## config.mk

```make
export PLATFORM = asap7
export DESIGN_NAME = i2c_target_responder_flat
export DESIGN_NICKNAME = d
export VERILOG_FILES = /design/src/rtl/i2c_target_responder_if.sv /design/src/rtl/i2c_target_responder.sv /design/src/flat_wrapper.sv
export SDC_FILE = /design/constraint.sdc
export NUM_CORES = 1
export LEC_CHECK = 0
export BUFFER_PORTS_ARGS = -buffer_cell BUFx2_ASAP7_75t_R
export CAP_MARGIN = 25
export CORE_UTILIZATION = 55
export CORNER = TC
export DETAILED_ROUTE_END_ITERATION = 8
export PLACE_DENSITY = 0.72
export SYNTH_ARGS = -nofsm -noshare
export SYNTH_HDL_FRONTEND = slang
export SYNTH_SLANG_ARGS = --single-unit
```

## constraint.sdc

```tcl
# times in ps, capacitances in fF
create_clock -name clk -period 295 [get_ports clk]
set_input_delay 0 -clock clk [delete_from_list [all_inputs] [get_ports clk]]
set_output_delay 0 -clock clk [all_outputs]
set_load 1 [all_outputs]
```

## src/rtl/i2c_target_responder_if.sv

```systemverilog
// I2C target responder bus bundle: pins, rx stream, tx holding handshake
// and event pulses.
interface i2c_target_responder_if;
    logic       scl_i;
    logic       sda_i;
    logic       sda_o;
    logic [7:0] rx_data;
    logic       rx_valid;
    logic       rx_first;
    logic [7:0] tx_data;
    logic       tx_valid;
    logic       tx_ready;
    logic       tx_underflow;
    logic       start_det;
    logic       stop_det;
    logic       nack_seen;
    logic       busy;

    modport slave (
        input  scl_i, sda_i, tx_data, tx_valid,
        output sda_o, rx_data, rx_valid, rx_first, tx_ready,
        output tx_underflow, start_det, stop_det, nack_seen, busy
    );

    modport master (
        output scl_i, sda_i, tx_data, tx_valid,
        input  sda_o, rx_data, rx_valid, rx_first, tx_ready,
        input  tx_underflow, start_det, stop_det, nack_seen, busy
    );
endinterface

```

## src/rtl/i2c_target_responder.sv

```systemverilog
// Single-address I2C target: synchronized SCL/SDA, open-drain SDA,
// write bytes streamed as rx pulses, read bytes from a one-entry tx hold.
module i2c_target_responder #(
    parameter logic [6:0] SLAVE_ADDR   = 7'h22,
    parameter int         SYNC_STAGES  = 2,
    parameter logic [7:0] TX_IDLE_BYTE = 8'hFF
) (
    input  logic                  clk,
    input  logic                  rst,
    i2c_target_responder_if.slave bus
);
    typedef enum logic [2:0] {
        IDLE, ADDR, ADDR_ACK, WRITE, WRITE_ACK, READ, READ_ACK
    } state_t;

    state_t                 state;
    logic [SYNC_STAGES-1:0] scl_sync, sda_sync;
    logic                   scl_q, sda_q;
    logic                   scl_s, sda_s;
    logic                   scl_rise, scl_fall, start_c, stop_c;
    logic [7:0]             shreg, hold_data, next_byte;
    logic [2:0]             cnt;
    logic                   hold_full, slot, rw, first, load_now;
    logic                   sda_r, busy_r, rx_valid_r, rx_first_r;
    logic                   uflow_r, start_r, stop_r, nack_r;
    logic [7:0]             rx_data_r;

    assign scl_s     = scl_sync[SYNC_STAGES-1];
    assign sda_s     = sda_sync[SYNC_STAGES-1];
    assign scl_rise  = scl_s & ~scl_q;
    assign scl_fall  = ~scl_s & scl_q;
    assign start_c   = scl_s & scl_q & sda_q & ~sda_s;
    assign stop_c    = scl_s & scl_q & ~sda_q & sda_s;
    assign next_byte = hold_full ? hold_data : TX_IDLE_BYTE;
    // Shift register reload point: end of address ACK (read) or master ACK
    assign load_now  = scl_fall & ~start_c & ~stop_c & slot &
                       ((state == ADDR_ACK & rw) | (state == READ_ACK));

    assign bus.sda_o        = sda_r;
    assign bus.busy         = busy_r;
    assign bus.rx_data      = rx_data_r;
    assign bus.rx_valid     = rx_valid_r;
    assign bus.rx_first     = rx_first_r;
    assign bus.tx_ready     = ~hold_full;
    assign bus.tx_underflow = uflow_r;
    assign bus.start_det    = start_r;
    assign bus.stop_det     = stop_r;
    assign bus.nack_seen    = nack_r;

    // Synchronize the bus pins and keep one delayed copy for edge detection
    always_ff @(posedge clk or negedge rst) begin
        if (!rst) begin
            scl_sync <= '1;
            sda_sync <= '1;
            scl_q    <= 1'b1;
            sda_q    <= 1'b1;
        end else begin
            scl_sync <= {scl_sync[SYNC_STAGES-2:0], bus.scl_i};
            sda_sync <= {sda_sync[SYNC_STAGES-2:0], bus.sda_i};
            scl_q    <= scl_s;
            sda_q    <= sda_s;
        end
    end

    // One-entry tx holding register; a new byte wins over a same-cycle empty
    always_ff @(posedge clk or negedge rst) begin
        if (!rst) begin
            hold_full <= 1'b0;
            hold_data <= 8'h00;
        end else begin
            if (load_now)
                hold_full <= 1'b0;
            if (bus.tx_valid && !hold_full) begin
                hold_data <= bus.tx_data;
                hold_full <= 1'b1;
            end
        end
    end

    // Protocol FSM; START/STOP override bit processing in the same cycle
    always_ff @(posedge clk or negedge rst) begin
        if (!rst) begin
            state      <= IDLE;
            shreg      <= 8'h00;
            cnt        <= 3'd7;
            slot       <= 1'b0;
            rw         <= 1'b0;
            first      <= 1'b0;
            sda_r      <= 1'b1;
            busy_r     <= 1'b0;
            rx_data_r  <= 8'h00;
            rx_valid_r <= 1'b0;
            rx_first_r <= 1'b0;
            uflow_r    <= 1'b0;
            start_r    <= 1'b0;
            stop_r     <= 1'b0;
            nack_r     <= 1'b0;
        end else begin
            rx_valid_r <= 1'b0;
            rx_first_r <= 1'b0;
            uflow_r    <= 1'b0;
            start_r    <= 1'b0;
            stop_r     <= 1'b0;
            nack_r     <= 1'b0;
            if (start_c) begin
                state   <= ADDR;
                cnt     <= 3'd7;
                slot    <= 1'b0;
                sda_r   <= 1'b1;
                start_r <= 1'b1;
            end else if (stop_c) begin
                state  <= IDLE;
                slot   <= 1'b0;
                sda_r  <= 1'b1;
                busy_r <= 1'b0;
                stop_r <= 1'b1;
            end else begin
                unique case (state)
                    IDLE: ;
                    ADDR: if (scl_rise) begin
                        shreg <= {shreg[6:0], sda_s};
                        cnt   <= cnt - 3'd1;
                        if (cnt == 3'd0) begin
                            if (shreg[6:0] == SLAVE_ADDR) begin
                                busy_r <= 1'b1;
                                rw     <= sda_s;
                                slot   <= 1'b0;
                                state  <= ADDR_ACK;
                            end else begin
                                busy_r <= 1'b0;
                                state  <= IDLE;
                            end
                        end
                    end
                    ADDR_ACK: if (scl_fall) begin
                        if (!slot) begin
                            sda_r <= 1'b0;
                            slot  <= 1'b1;
                        end else begin
                            slot <= 1'b0;
                            cnt  <= 3'd7;
                            if (rw) begin
                                state <= READ;
                            end else begin
                                sda_r <= 1'b1;
                                first <= 1'b1;
                                state <= WRITE;
                            end
                        end
                    end
                    WRITE: if (scl_rise) begin
                        shreg <= {shreg[6:0], sda_s};
                        cnt   <= cnt - 3'd1;
                        if (cnt == 3'd0) begin
                            rx_data_r  <= {shreg[6:0], sda_s};
                            rx_valid_r <= 1'b1;
                            rx_first_r <= first;
                            first      <= 1'b0;
                            slot       <= 1'b0;
                            state      <= WRITE_ACK;
                        end
                    end
                    WRITE_ACK: if (scl_fall) begin
                        if (!slot) begin
                            sda_r <= 1'b0;
                            slot  <= 1'b1;
                        end else begin
                            sda_r <= 1'b1;
                            slot  <= 1'b0;
                            cnt   <= 3'd7;
                            state <= WRITE;
                        end
                    end
                    READ: if (scl_fall) begin
                        if (cnt == 3'd0) begin
                            sda_r <= 1'b1;
                            slot  <= 1'b0;
                            state <= READ_ACK;
                        end else begin
                            sda_r <= shreg[6];
                            shreg <= {shreg[6:0], 1'b0};
                            cnt   <= cnt - 3'd1;
                        end
                    end
                    READ_ACK: begin
                        if (scl_rise) begin
                            if (sda_s) begin
                                nack_r <= 1'b1;
                                busy_r <= 1'b0;
                                state  <= IDLE;
                            end else begin
                                slot <= 1'b1;
                            end
                        end else if (scl_fall && slot) begin
                            slot  <= 1'b0;
                            cnt   <= 3'd7;
                            state <= READ;
                        end
                    end
                    default: state <= IDLE;
                endcase
                if (load_now) begin
                    shreg   <= next_byte;
                    sda_r   <= next_byte[7];
                    uflow_r <= ~hold_full;
                end
            end
        end
    end
endmodule
```

## src/flat_wrapper.sv

```systemverilog
// flat-port wrapper written by rule: the top's interface ports become plain ports
module i2c_target_responder_flat 
#(
    parameter logic [6:0] SLAVE_ADDR   = 7'h22,
    parameter int         SYNC_STAGES  = 2,
    parameter logic [7:0] TX_IDLE_BYTE = 8'hFF
)
  (clk, rst, bus_scl_i, bus_sda_i, bus_tx_data, bus_tx_valid, bus_sda_o, bus_rx_data, bus_rx_valid, bus_rx_first, bus_tx_ready, bus_tx_underflow, bus_start_det, bus_stop_det, bus_nack_seen, bus_busy);
  i2c_target_responder_if bus_i ();
  input  logic clk;
  input  logic rst;
  input wire logic [$bits(bus_i.scl_i)-1:0] bus_scl_i;
  input wire logic [$bits(bus_i.sda_i)-1:0] bus_sda_i;
  input wire logic [$bits(bus_i.tx_data)-1:0] bus_tx_data;
  input wire logic [$bits(bus_i.tx_valid)-1:0] bus_tx_valid;
  output wire logic [$bits(bus_i.sda_o)-1:0] bus_sda_o;
  output wire logic [$bits(bus_i.rx_data)-1:0] bus_rx_data;
  output wire logic [$bits(bus_i.rx_valid)-1:0] bus_rx_valid;
  output wire logic [$bits(bus_i.rx_first)-1:0] bus_rx_first;
  output wire logic [$bits(bus_i.tx_ready)-1:0] bus_tx_ready;
  output wire logic [$bits(bus_i.tx_underflow)-1:0] bus_tx_underflow;
  output wire logic [$bits(bus_i.start_det)-1:0] bus_start_det;
  output wire logic [$bits(bus_i.stop_det)-1:0] bus_stop_det;
  output wire logic [$bits(bus_i.nack_seen)-1:0] bus_nack_seen;
  output wire logic [$bits(bus_i.busy)-1:0] bus_busy;
  assign bus_i.scl_i = bus_scl_i;
  assign bus_i.sda_i = bus_sda_i;
  assign bus_i.tx_data = bus_tx_data;
  assign bus_i.tx_valid = bus_tx_valid;
  assign bus_sda_o = bus_i.sda_o;
  assign bus_rx_data = bus_i.rx_data;
  assign bus_rx_valid = bus_i.rx_valid;
  assign bus_rx_first = bus_i.rx_first;
  assign bus_tx_ready = bus_i.tx_ready;
  assign bus_tx_underflow = bus_i.tx_underflow;
  assign bus_start_det = bus_i.start_det;
  assign bus_stop_det = bus_i.stop_det;
  assign bus_nack_seen = bus_i.nack_seen;
  assign bus_busy = bus_i.busy;
  i2c_target_responder #(.SLAVE_ADDR(SLAVE_ADDR), .SYNC_STAGES(SYNC_STAGES), .TX_IDLE_BYTE(TX_IDLE_BYTE)) u_core (.clk(clk), .rst(rst), .bus(bus_i));
endmodule
```

---- Word-level counts from Yosys, hierarchy flattened ----
Cells that the tools add are included.
operators by class
  add/subtract/negate cells ............... 1
  eq/ne operators ......................... 47
  muxes and demuxes ....................... 94
  bitwise logic cells ..................... 20
  reduce and logical (&&, ||, !) cells .... 23
operators by type and width
  kind                                                                      count
  3-bit two-way mux                                                         25
  1-bit two-way mux                                                         56
  4-bit by 1-bit inequality test with 1-bit output (second input constant)  12
  3-bit by 1-bit inequality test with 1-bit output (second input constant)  11
  7-bit two-way mux                                                         4
  3-bit one-hot mux with 7 select lines                                     1
  6-bit AND reduction                                                       3
  9-bit AND reduction                                                       2
  5-bit by 1-bit inequality test with 1-bit output (second input constant)  3
  7-bit one-hot mux with 2 select lines                                     1
  13-bit AND reduction                                                      1
  1-bit bitwise AND                                                         12
  3-bit one-hot mux with 4 select lines                                     1
  2-bit by 1-bit inequality test with 1-bit output (second input constant)  5
  5-bit AND reduction                                                       2
  3-bit == test (second input constant)                                     3
  3-bit by 2-bit inequality test with 1-bit output (second input constant)  3
  8-bit two-way mux                                                         1
  8-bit AND reduction                                                       1
  7-bit by 6-bit == test with 1-bit output (second input constant)          1
  1-bit inverter                                                            7
  7-bit nonzero test                                                        1
  3-bit by 2-bit == test with 1-bit output (second input constant)          2
  3-bit logical NOT                                                         2
  other kinds (20)                                                          25
word-level totals
  bits in registers ....................... 47
  output and inout bits ................... 17

---- Logic depth before layout (Yosys ltp) ----
Gate-level depths: netlist of run 1.
  depth after elaboration ................. 11
  depth in mapped cells ................... 7
  mapped depth without buffers ............ 6

---- Least setup slack after synthesis of run 1 ----
OpenSTA, ideal clock, no wires.
  kind .................................... flip-flop to flip-flop
  from .................................... register u_core.scl_sync[1]
  to ...................................... register u_core.rx_data_r[7], in the netlist u_core.bus.rx_data[7]
  arrival ................................. 263.7 ps
  data required time ...................... 276.2 ps
  slack ................................... 12.5 ps
  cell stages (with the launch flop) ...... 8
  buffers on the path ..................... 2
  clock period less this slack ............ 282.5 ps
  path through ............................ DFFASRHQNx1 INVx3 NAND2x1 OR5x1 BUFx2 BUFx3 NAND2x1 OA21x2
on the way
  longest elaborated chain between the ends .. 5
  elaborated cells on any way between the ends .. 9
ends and longest elaborated chain
  what                                                      line                                                    RTL
  from (decl)                                               i2c_target_responder.sv:17                              logic [SYNC_STAGES-1:0] scl_sync, sda_sync;
  from (signal assigned)                                    i2c_target_responder.sv:58                              scl_sync <= {scl_sync[SYNC_STAGES-2:0], bus.scl_i};
  1-bit bitwise AND                                         i2c_target_responder.sv:32, i2c_target_responder.sv:33
  1-bit bitwise AND, on equally long branches (2 in a row)  i2c_target_responder.sv:32, i2c_target_responder.sv:33
  1-bit inverter (no line)                                  --
  5-bit AND reduction (no line) (*)                         --
  to (signal assigned)                                      i2c_target_responder.sv:155                             rx_data_r <= {shreg[6:0], sda_s};
  to (decl)                                                 i2c_target_responder.sv:26                              logic [7:0] rx_data_r;
Every way passes the cells marked *; elsewhere a longest branch is shown, timed or not.
A chain may end at the register's enable or synchronous reset.

---- Worst setup path in the final report of run 1 ----
  from .................................... register u_core.state[1]
  to ...................................... register u_core.cnt[1]
on the way
  longest elaborated chain between the ends .. 5
  elaborated cells on any way between the ends .. 20
ends and longest elaborated chain
  what                                                              line                         RTL
  from (decl)                                                       i2c_target_responder.sv:16   state_t state;
  from (signal assigned)                                            i2c_target_responder.sv:83   state <= IDLE;
  from (signal assigned)                                            i2c_target_responder.sv:106  state <= ADDR;
  from (signal assigned)                                            i2c_target_responder.sv:112  state <= IDLE;
  3-bit by 1-bit == test with 1-bit output (tied with other cells)  i2c_target_responder.sv:118  unique case (state)
  2-bit OR reduction (no line)                                      --
  3-bit one-hot mux with 4 select lines                             i2c_target_responder.sv:118
  3-bit two-way mux                                                 i2c_target_responder.sv:111  end else if (stop_c) begin
  3-bit two-way mux                                                 i2c_target_responder.sv:105  if (start_c) begin
  to (signal assigned)                                              i2c_target_responder.sv:122  cnt <= cnt - 3'd1;
  to (signal assigned)                                              i2c_target_responder.sv:153  cnt <= cnt - 3'd1;
  to (signal assigned)                                              i2c_target_responder.sv:182  cnt <= cnt - 3'd1;
  to (decl)                                                         i2c_target_responder.sv:22   logic [2:0] cnt;
Parallel ways exist; a longest one is shown, timed or not. The select of a mux whose other input is x is not followed.

==> results of run 1 <==
[layer usage]
| metal | routed length, µm | GRT usage, % | part of all wire (%) | vias to the layer above |
|---|---|---|---|---|
| M7 | 0 | 0 | 0 | - |
| M6 | 0 | 0 | 0 | 0 |
| M5 | 15 | 1.84 | 1.9 | 0 |
| M4 | 86 | 2.63 | 11 | 19 |
| M3 | 409 | 18.5 | 51 | 208 |
| M2 | 291 | 21.1 | 36 | 1741 |
| M1 | - | - | - | 1235 |
[metrics by stage]
step           total power, W  instance area [µm²]
2_1_floorplan        0.000644                 43.2
3_3_place_gp         0.000693                 47.0
3_5_place_dp         0.000695                 47.0
4_1_cts              0.000805                 51.3
5_1_grt              0.000842                 51.4
6_report             0.000814                 51.4
[worst paths after layout]
| path | endpoint | start | slack, ps |
|---|---|---|---|
| worst max-delay path | u_core.cnt[1] | u_core.state[1] | 9 |
| worst min-delay path | u_core.hold_data[1] | bus_tx_valid | 2 |
| worst max register to register | u_core.cnt[1] | u_core.state[1] | 9 |
| worst min register to register | u_core.sda_sync[1] | u_core.sda_sync[0] | 38 |
| max in group asynchronous | u_core.cnt[1] | rst | 224 |
| min in group asynchronous | u_core.shreg[2] | rst | 15 |
[placed cells by master (no fill, tap or decap), types with 4 or more instances in the layout]
| master | synthesis | routed |
|---|---|---|
| AO21x1 | 23 | 23 |
| BUFx3 | 4 | 15 |
| OA211x2 | 5 | 5 |
| AOI21x1 | 8 | 8 |
| NAND2x1 | 21 | 21 |
| NOR2x1 | 7 | 7 |
| AND3x1 | 18 | 18 |
| AO221x1 | 9 | 9 |
| TIEHIx1 | 1 | 47 |
| DFFASRHQNx1 | 47 | 47 |
| OR2x2 | 6 | 6 |
| BUFx2 | 8 | 79 |
| OR4x1 | 15 | 15 |
| OA21x2 | 27 | 27 |
| AND2x2 | 8 | 8 |
| OR3x1 | 7 | 7 |
| AO32x1 | 4 | 4 |
| INVx1 | 44 | 44 |
[synth_stat cells]
cell         count  share of area [%]
DFFASRHQNx1     47                 43
INVx1           44                4.7
OA21x2          27                6.7
AO21x1          23                4.9
NAND2x1         21                4.5
AND3x1          18                3.8
OR4x1           15                3.7
AO221x1          9                3.2
AND2x2           8                1.7
AOI21x1          8                2.3
BUFx2            8                1.4
NOR2x1           7                1.5
OR3x1            7                1.5
OR2x2            6                1.3
OA211x2          5                1.4
AO32x1           4                1.1
BUFx3            4               0.85
AO31x2           3                1.7
AOI211x1         3                1.3
BUFx4f           3               0.85
BUFx6f           3                1.1
OAI21x1          3               0.85
OR5x1            3               0.85
AND4x1           2               0.50
NAND3x1          2               0.78
OA31x2           2                1.1
XOR2x2           2               0.78
AND2x4           1               0.35
AND5x1           1               0.28
AO211x2          1               0.57
AO21x2           1               0.25
AOI221x1         1               0.50
INVx2            1               0.14
INVx3            1               0.18
OR3x2            1               0.25
TIEHIx1          1               0.11
[flip-flops by register name, summed over array words and instances, names as in the netlist, 2 cells and up]
register / flops
u_core.bus.rx_data: 8
u_core.hold_data: 8
u_core.shreg: 7
u_core.cnt: 3
u_core.state: 3
u_core.scl_sync: 2
u_core.sda_sync: 2
[cell type report]
class	count	area [µm²]
repair buffers	92	7.14
well taps	62	1.81
flip-flops and latches	47	17.8
clock buffers	5	0.365
inverters	46	2.06
multi-input cells	184	19.6
fillers	391	20.5
tie cells	47	2.06
clock inverters	3	0.554
[worst max-delay path, delay by kind of cell (launching register included)]
kind	cells	cell delay, ps
flops	1	69
buf+inv	1	31
simple gates	3	118
compound gates	2	62
[power by group]
part           switching [W]  total (W)  internal (W)  leakage (nW)
logic               0.000238   0.000472      0.000234          27.7
registers          0.0000305   0.000248      0.000217          7.98
clock network      0.0000696  0.0000946     0.0000250         0.773
[kinds of logic after synthesis]
group                     Yosys count  synth area share [%]
AOI/OAI and AO/OA                  90                  25.8
xor gates and xnor gates            2                 0.778
buffers and inverters              64                  9.16
DFF                                47                  43.2
other                               1                 0.106
and+or+nand+nor                    92                  20.9
[timing repair]
action	4_1_cts	5_1_grt
setup endpoints to repair	2	1
setup buffers	1	1
hold endpoints to repair	44	0
hold buffers	45	0
pin swaps	0	1
==> flow_metrics.tcl, run 1 <==
set metrics [dict create \
    rsz0062_at_grt "no" \
    max_slew_margin_pct 66.0 \
    drt-initial-drc-count 84 \
    critical_path_class "flop to flop" \
    drtAntennaViolNets 0 \
    tritoncts "built" \
    final_cells 486 \
    synth_warnings 1 \
    fin_crit_sh_pct 97.0 \
    setup_viol 0 \
    grt_pass1_vias 2841 \
    path_cells "BUFx6f > AND2x4 > OR4x1 > AO221x1 > OR5x1 > AO21x2" \
    num-nets-final 436 \
    start_kind "flop" \
    fin_skew_ps 7.28 \
    utilization_pct 71.5 \
    clock-sinks 47 \
    required_ps 353 \
    placed_cells 431 \
    clk_pin_slew_worst_paths_ps 50 \
    yosysUniqueCellTypes 36 \
    holdWs_ps 2.34 \
    ir_worst_vdd_v 0.00518 \
    initial_utilization_pct 57.3 \
    n_antenna_cell 0 \
    hold_class "input pin to flop" \
    wire_per_inst_um 1.65 \
    num_rows 31 \
    synth_area_um2 41.2 \
    path_max_fanout 21 \
    h-tree-depth 2 \
    first_pass_iters 4 \
    worstPathArrival_ps 344 \
    routed-via-count 3203 \
    drive_gt1_share_pct 37.5 \
    post-route-min-period_ps 286 \
    ys_seq_area_share_pct 43.2 \
    routed_via_density 6.59 \
    hold_depth 4 \
    boundaryPins 30 \
    remaining_drc_errors 0 \
    ys_seq_elements 47 \
    setup_ws_ps 8.96 \
    maxSlewViolCount 0 \
    max_cap_violations 0 \
    die_y_um 10.7 \
    gp_congestion 0.569 \
    cts_resized 0 \
    tightestPinTransition_ps 109 \
    totalWireLength_um 803 \
    cpMaxStageDelayCell "DFFASRHQNx1" \
    grt_max_degree 24 \
    netlist_instances 296 \
    io_buffers 29 \
    overflow 0 \
    insertion_delay_ps 60 \
    r2r_cells 6 \
    dieArea_um2 114 \
    numCtsBuffers 5 \
    tns_ps 0 \
    fp.dieW_um 10.7 \
    power.density_nw_per_um2 15900 \
    cts_root_buffer "BUFx2" \
    grt.total_usage_pct 9.06 \
    syn2layout_area_growth_pct 24.7 \
    p_leak_nw 36.4 \
    syn_area_per_cell_um2 0.139 \
    hold_violations 0 \
    critPathCaptureType "flop" \
    cts.path.max_buffers 2 \
    core_um2 71.9 \
    dp_slack_ps 7.53 \
    grt_first_pass_wirelength_um 1320 \
    max_stage_delay_ps 69 \
    status "complete, no violations" \
    fmax_ghz 3.50 \
    dp_hpwl_um 549 \
]
(Power assumes the default switching activity.)
==> inputs of run 2 (changes only) <==
==> constraint.sdc (replaced) <==
# times in ps, capacitances in fF
create_clock -name clk -period 295 [get_ports clk]
set_input_delay 44.25 -clock clk [delete_from_list [all_inputs] [get_ports clk]]
set_output_delay 44.25 -clock clk [all_outputs]
set_load 1 [all_outputs]
==> run 2 against run 1 <==
Against the previous run: clock-buffer cell count stayed put; clock power is 1% higher; clock skew is 0.25 ps lower; sequential share of layout area is 1.9 points higher; power is 2.6% lower; sequential cell count stayed put; final area is 5.3% lower; critical path depth stayed put; worst hold slack better by 4.0 ps; wire length is 5.9% lower; final cell count is 7.6% lower; combinational power is 4.7% lower.
==> flow_metrics.tcl, run 2 (same netlist as run 1, synthesis figures left out) <==
set metrics [dict create \
    status "complete, no violations" \
    remaining_drc_errors 0 \
    initial_utilization_pct 57.3 \
    wl_m4_um 79 \
    start_kind "flop" \
    clock-sinks 47 \
    required_ps 337 \
    wire_per_inst_um 1.68 \
    fin_skew_ps 7.03 \
    clk_pin_slew_worst_paths_ps 50 \
    maxSlewViolCount 0 \
    max_cap_violations 0 \
    num_rows 31 \
    gp_congestion 0.574 \
    routed_via_density 6.71 \
    routed-via-count 3015 \
    totalWireLength_um 756 \
    drive_gt1_share_pct 31.5 \
    drt-initial-drc-count 76 \
    fin_crit_sh_pct 97.8 \
    dieArea_um2 114 \
    h-tree-depth 2 \
    power.density_nw_per_um2 16300 \
    cts_root_buffer "BUFx2" \
    grt.total_usage_pct 8.37 \
    worstPathArrival_ps 330 \
    post-route-min-period_ps 288 \
    wl_m3_um 381 \
    ir_worst_vdd_v 0.00405 \
    core_um2 71.9 \
    layout_common_cells "DFFASRHQNx1, TIEHIx1, INVx1, BUFx2, OA21x2" \
    n_antenna_cell 0 \
    critical_path_class "flop to flop" \
    setup_viol 0 \
    io_buffers 29 \
    critPathCaptureType "flop" \
    wl_m2_um 282 \
    p_leak_nw 33.4 \
    tns_ps 0 \
    overflow 0 \
    syn2layout_area_growth_pct 18.1 \
    first_pass_iters 4 \
    fmax_ghz 3.47 \
    dp_hpwl_um 568 \
    grt_max_degree 23 \
    grt_pass1_vias 2664 \
    boundaryPins 30 \
    max_slew_margin_pct 63.5 \
    numCtsBuffers 5 \
    num-nets-final 399 \
    tritoncts "built" \
    cts.path.max_buffers 2 \
    highest_layer "M5" \
    fillCellCount 411 \
    die_y_um 10.7 \
    hold_violations 0 \
    cts_resized 0 \
    insertion_delay_ps 60 \
    path_max_fanout 21 \
    fp.dieW_um 10.7 \
    hold_class "input pin to async pin" \
    utilization_pct 67.7 \
    tightestPinTransition_ps 117 \
    grt_first_pass_wirelength_um 1230 \
    rsz0062_at_grt "no" \
    drtAntennaViolNets 0 \
]
==> run 2: per-stage QoR <==
step	hold WS (ps)	power (W)	setup slack, ps	std cells	cell area (µm²)
6_report	6.32	0.000793	6.56	449	48.7
5_1_grt	3.88	0.000822	0.144	449	48.7
4_1_cts	6.25	0.000791	10.4	449	48.7
3_5_place_dp	48.3	0.000697	7.49	432	47.1
3_3_place_gp	47.4	0.000693	12.5	432	47.1
2_1_floorplan	17.6	0.000644	12.5	342	43.2
==> run 2: worst paths after layout <==
check	from	endpoint	slack, ps	depth (start not counted)
max	u_core.state[1]	u_core.state[0]	7	6
min	rst	u_core.hold_data[4]	6	2
max reg2reg	u_core.state[1]	u_core.state[0]	7	6
min reg2reg	u_core.scl_sync[0]	u_core.scl_sync[1]	45	1
max in group asynchronous	rst	u_core.bus.stop_det	201	3
min in group clk	bus_tx_data[2]	u_core.hold_data[2]	7	3
==> run 2: power breakdown <==
part / internal, W / switching (W)
Clock: 0.0000251 / 0.0000704
Sequential: 0.000217 / 0.0000302
Combinational: 0.000218 / 0.000232
Total: 0.000460 / 0.000333
==> run 2: area by class of cell <==
cell class | instances | area, µm² | area share, %
tap | 62 | 1.81 | 3.71
sequential | 47 | 17.8 | 36.6
clock inverter | 3 | 0.554 | 1.14
inverter | 46 | 2.06 | 4.22
timing repair buffer | 55 | 4.45 | 9.14
multi-input combinational | 184 | 19.6 | 40.2
tie | 47 | 2.06 | 4.22
clock buffer | 5 | 0.365 | 0.749
==> run 2: critical path, cell delays in order (launching register included) <==
cell	delay, ps
DFFASRHQNx1	69
BUFx6f	31
OR2x2	34
AND3x1	22
OR4x1	55
OA211x2	43
AOI21x1	13
==> run 2: routing by layer <==
metal / vias to the layer above / global-route usage, %
M7: - / 0
M4: 19 / 2.60
M1: 1161 / -
M3: 194 / 16.8
M2: 1641 / 19.9
M6: 0 / 0
M5: 0 / 1.50
==> run 2: timing repair <==
action	CTS	global route
endpoints found under the hold margin	15	0
setup buffers	1	0
setup endpoints to repair	7	0
hold buffers	8	0
==> inputs of run 3 (changes only) <==
--- a/config.mk
+++ b/config.mk
@@ -7,6 +7,7 @@
 export LEC_CHECK = 0
 export BUFFER_PORTS_ARGS = -buffer_cell BUFx2_ASAP7_75t_R
 export CAP_MARGIN = 25
+export CORE_ASPECT_RATIO = 2
 export CORE_UTILIZATION = 55
 export CORNER = TC
 export DETAILED_ROUTE_END_ITERATION = 8
==> run 3 against run 2 <==
Against the previous run: clock skew shrank 3.0 ps; first-iteration DRC count grew 29%; utilization shrank 0.42 points.
==> flow_metrics.tcl, run 3 (same netlist as run 1, synthesis figures left out) <==
set metrics [dict create \
    status "complete, no violations" \
    n_antenna_cell 0 \
    fin_skew_ps 4.06 \
    boundaryPins 30 \
    dieArea_um2 116 \
    wire_per_inst_um 1.58 \
    grt_max_degree 28 \
    drive_gt1_share_pct 31.0 \
    power.density_nw_per_um2 16300 \
    fp.dieW_um 8.12 \
    ir_worst_vdd_v 0.00500 \
    num_rows 45 \
    overflow 0 \
    postCtsSetupBuffers 0 \
    h-tree-depth 2 \
    routed-via-count 2958 \
    drtAntennaViolNets 0 \
    fillCellCount 402 \
    critPathCaptureType "flop" \
    p_total_w 0.000804 \
    grt.total_usage_pct 8.45 \
    routed_via_density 6.24 \
    tns_ps 0 \
    rsz0062_at_grt "no" \
    grt_first_pass_wirelength_um 1260 \
    hold_class "input pin to async pin" \
    layout_common_cells "DFFASRHQNx1, TIEHIx1, INVx1, BUFx2, OA21x2" \
    fmax_ghz 3.54 \
    max_cap_violations 0 \
    required_ps 338 \
    num-nets-final 396 \
    cts.path.max_buffers 2 \
    setup_ws_ps 12.7 \
    io_buffers 29 \
    drt-initial-drc-count 98 \
    placed_cells 460 \
    post-route-min-period_ps 282 \
    first_pass_iters 4 \
    dp_slack_ps 19.1 \
    numCtsBuffers 5 \
    core_um2 73.5 \
    initial_utilization_pct 56.1 \
    syn2layout_area_growth_pct 20.0 \
    maxSlewViolCount 0 \
    insertion_delay_ps 60 \
    clock-sinks 47 \
    dp_hpwl_um 574 \
    gp_congestion 0.516 \
    layout.area.seq_um2 17.8 \
    critical_path_class "flop to flop" \
    fin_crit_sh_pct 95.7 \
    max_slew_margin_pct 56.2 \
    worstPathArrival_ps 326 \
    final_cells 474 \
    grt_pass1_vias 2772 \
    path_max_fanout 21 \
    tightestPinTransition_ps 140 \
    totalWireLength_um 750 \
    remaining_drc_errors 0 \
    hold_violations 0 \
    p_leak_nw 33.6 \
    tritoncts "built" \
    setup_viol 0 \
    die_y_um 14.2 \
    clk_pin_slew_worst_paths_ps 30 \
    start_kind "flop" \
    multiInputGateArea_um2 19.6 \
    cts_root_buffer "BUFx4" \
]
run 3: cell count changes in the layout (fill, tap and decap cells not counted), sizes merged:
cell	previous run	this run
BUF	60	57
run 3: metrics by stage:
stage               hold WS (ps)  utilization (%)  cell area [µm²]
finish                     0.122             67.3             49.5
global placement            47.5             65.3             48.0
global route               0.158             67.3             49.5
detailed placement          48.0             65.3             48.0
floorplan                   17.6                -             43.2
CTS                         1.75             67.1             49.3
run 3: area by class of cell:
| type | instances | area share, % |
|---|---|---|
| clock buffer | 5 | 1.03 |
| sequential | 47 | 36.0 |
| timing repair buffer | 52 | 8.64 |
| clock inverter | 3 | 1.12 |
| tap | 90 | 5.31 |
| inverter | 46 | 4.16 |
| multi-input combinational | 184 | 39.6 |
| tie | 47 | 4.16 |
run 3: per-layer routing:
layer | wire, µm | GRT usage (%) | vias up | share of wire [%]
M7 | 0 | 0 | - | 0
M6 | 0 | 0 | 0 | 0
M5 | 21 | 2.80 | 0 | 2.8
M4 | 64 | 1.95 | 23 | 8.5
M3 | 425 | 19.5 | 165 | 57
M2 | 238 | 16.6 | 1615 | 32
M1 | - | - | 1155 | -
run 3: path summary, 6_finish.rpt:
check,start,to,slack [ps],cells past startpoint
worst max-delay path,u_core.state[1],u_core.shreg[6],13,6
worst min-delay path,rst,u_core.state[2],0.1,1
worst max register to register,u_core.state[1],u_core.shreg[6],13,6
max in group asynchronous,rst,u_core.bus.rx_data[0],208,2
min in group clk,bus_tx_data[4],u_core.hold_data[4],3,2
worst min register to register,u_core.sda_sync[0],u_core.sda_sync[1],46,1
run 3: repair_timing:
item / 4_1_cts / 5_1_grt
endpoints found under the hold margin: 2 / 2
resized for setup: 0 / 0
hold buffers: 4 / 2
run 3: critical path, cell delays in order (launching register included):
cell         delay [ps]
DFFASRHQNx1          64
BUFx6f               30
OR2x2                31
NAND2x1              16
AO221x1              54
AOI21x1              36
OA21x2               31
run 3: power by group:
part / internal, W / switching [W] / total, W
Clock: 0.0000383 / 0.0000708 / 0.000109
Sequential: 0.000218 / 0.0000284 / 0.000246
Combinational: 0.000216 / 0.000233 / 0.000449
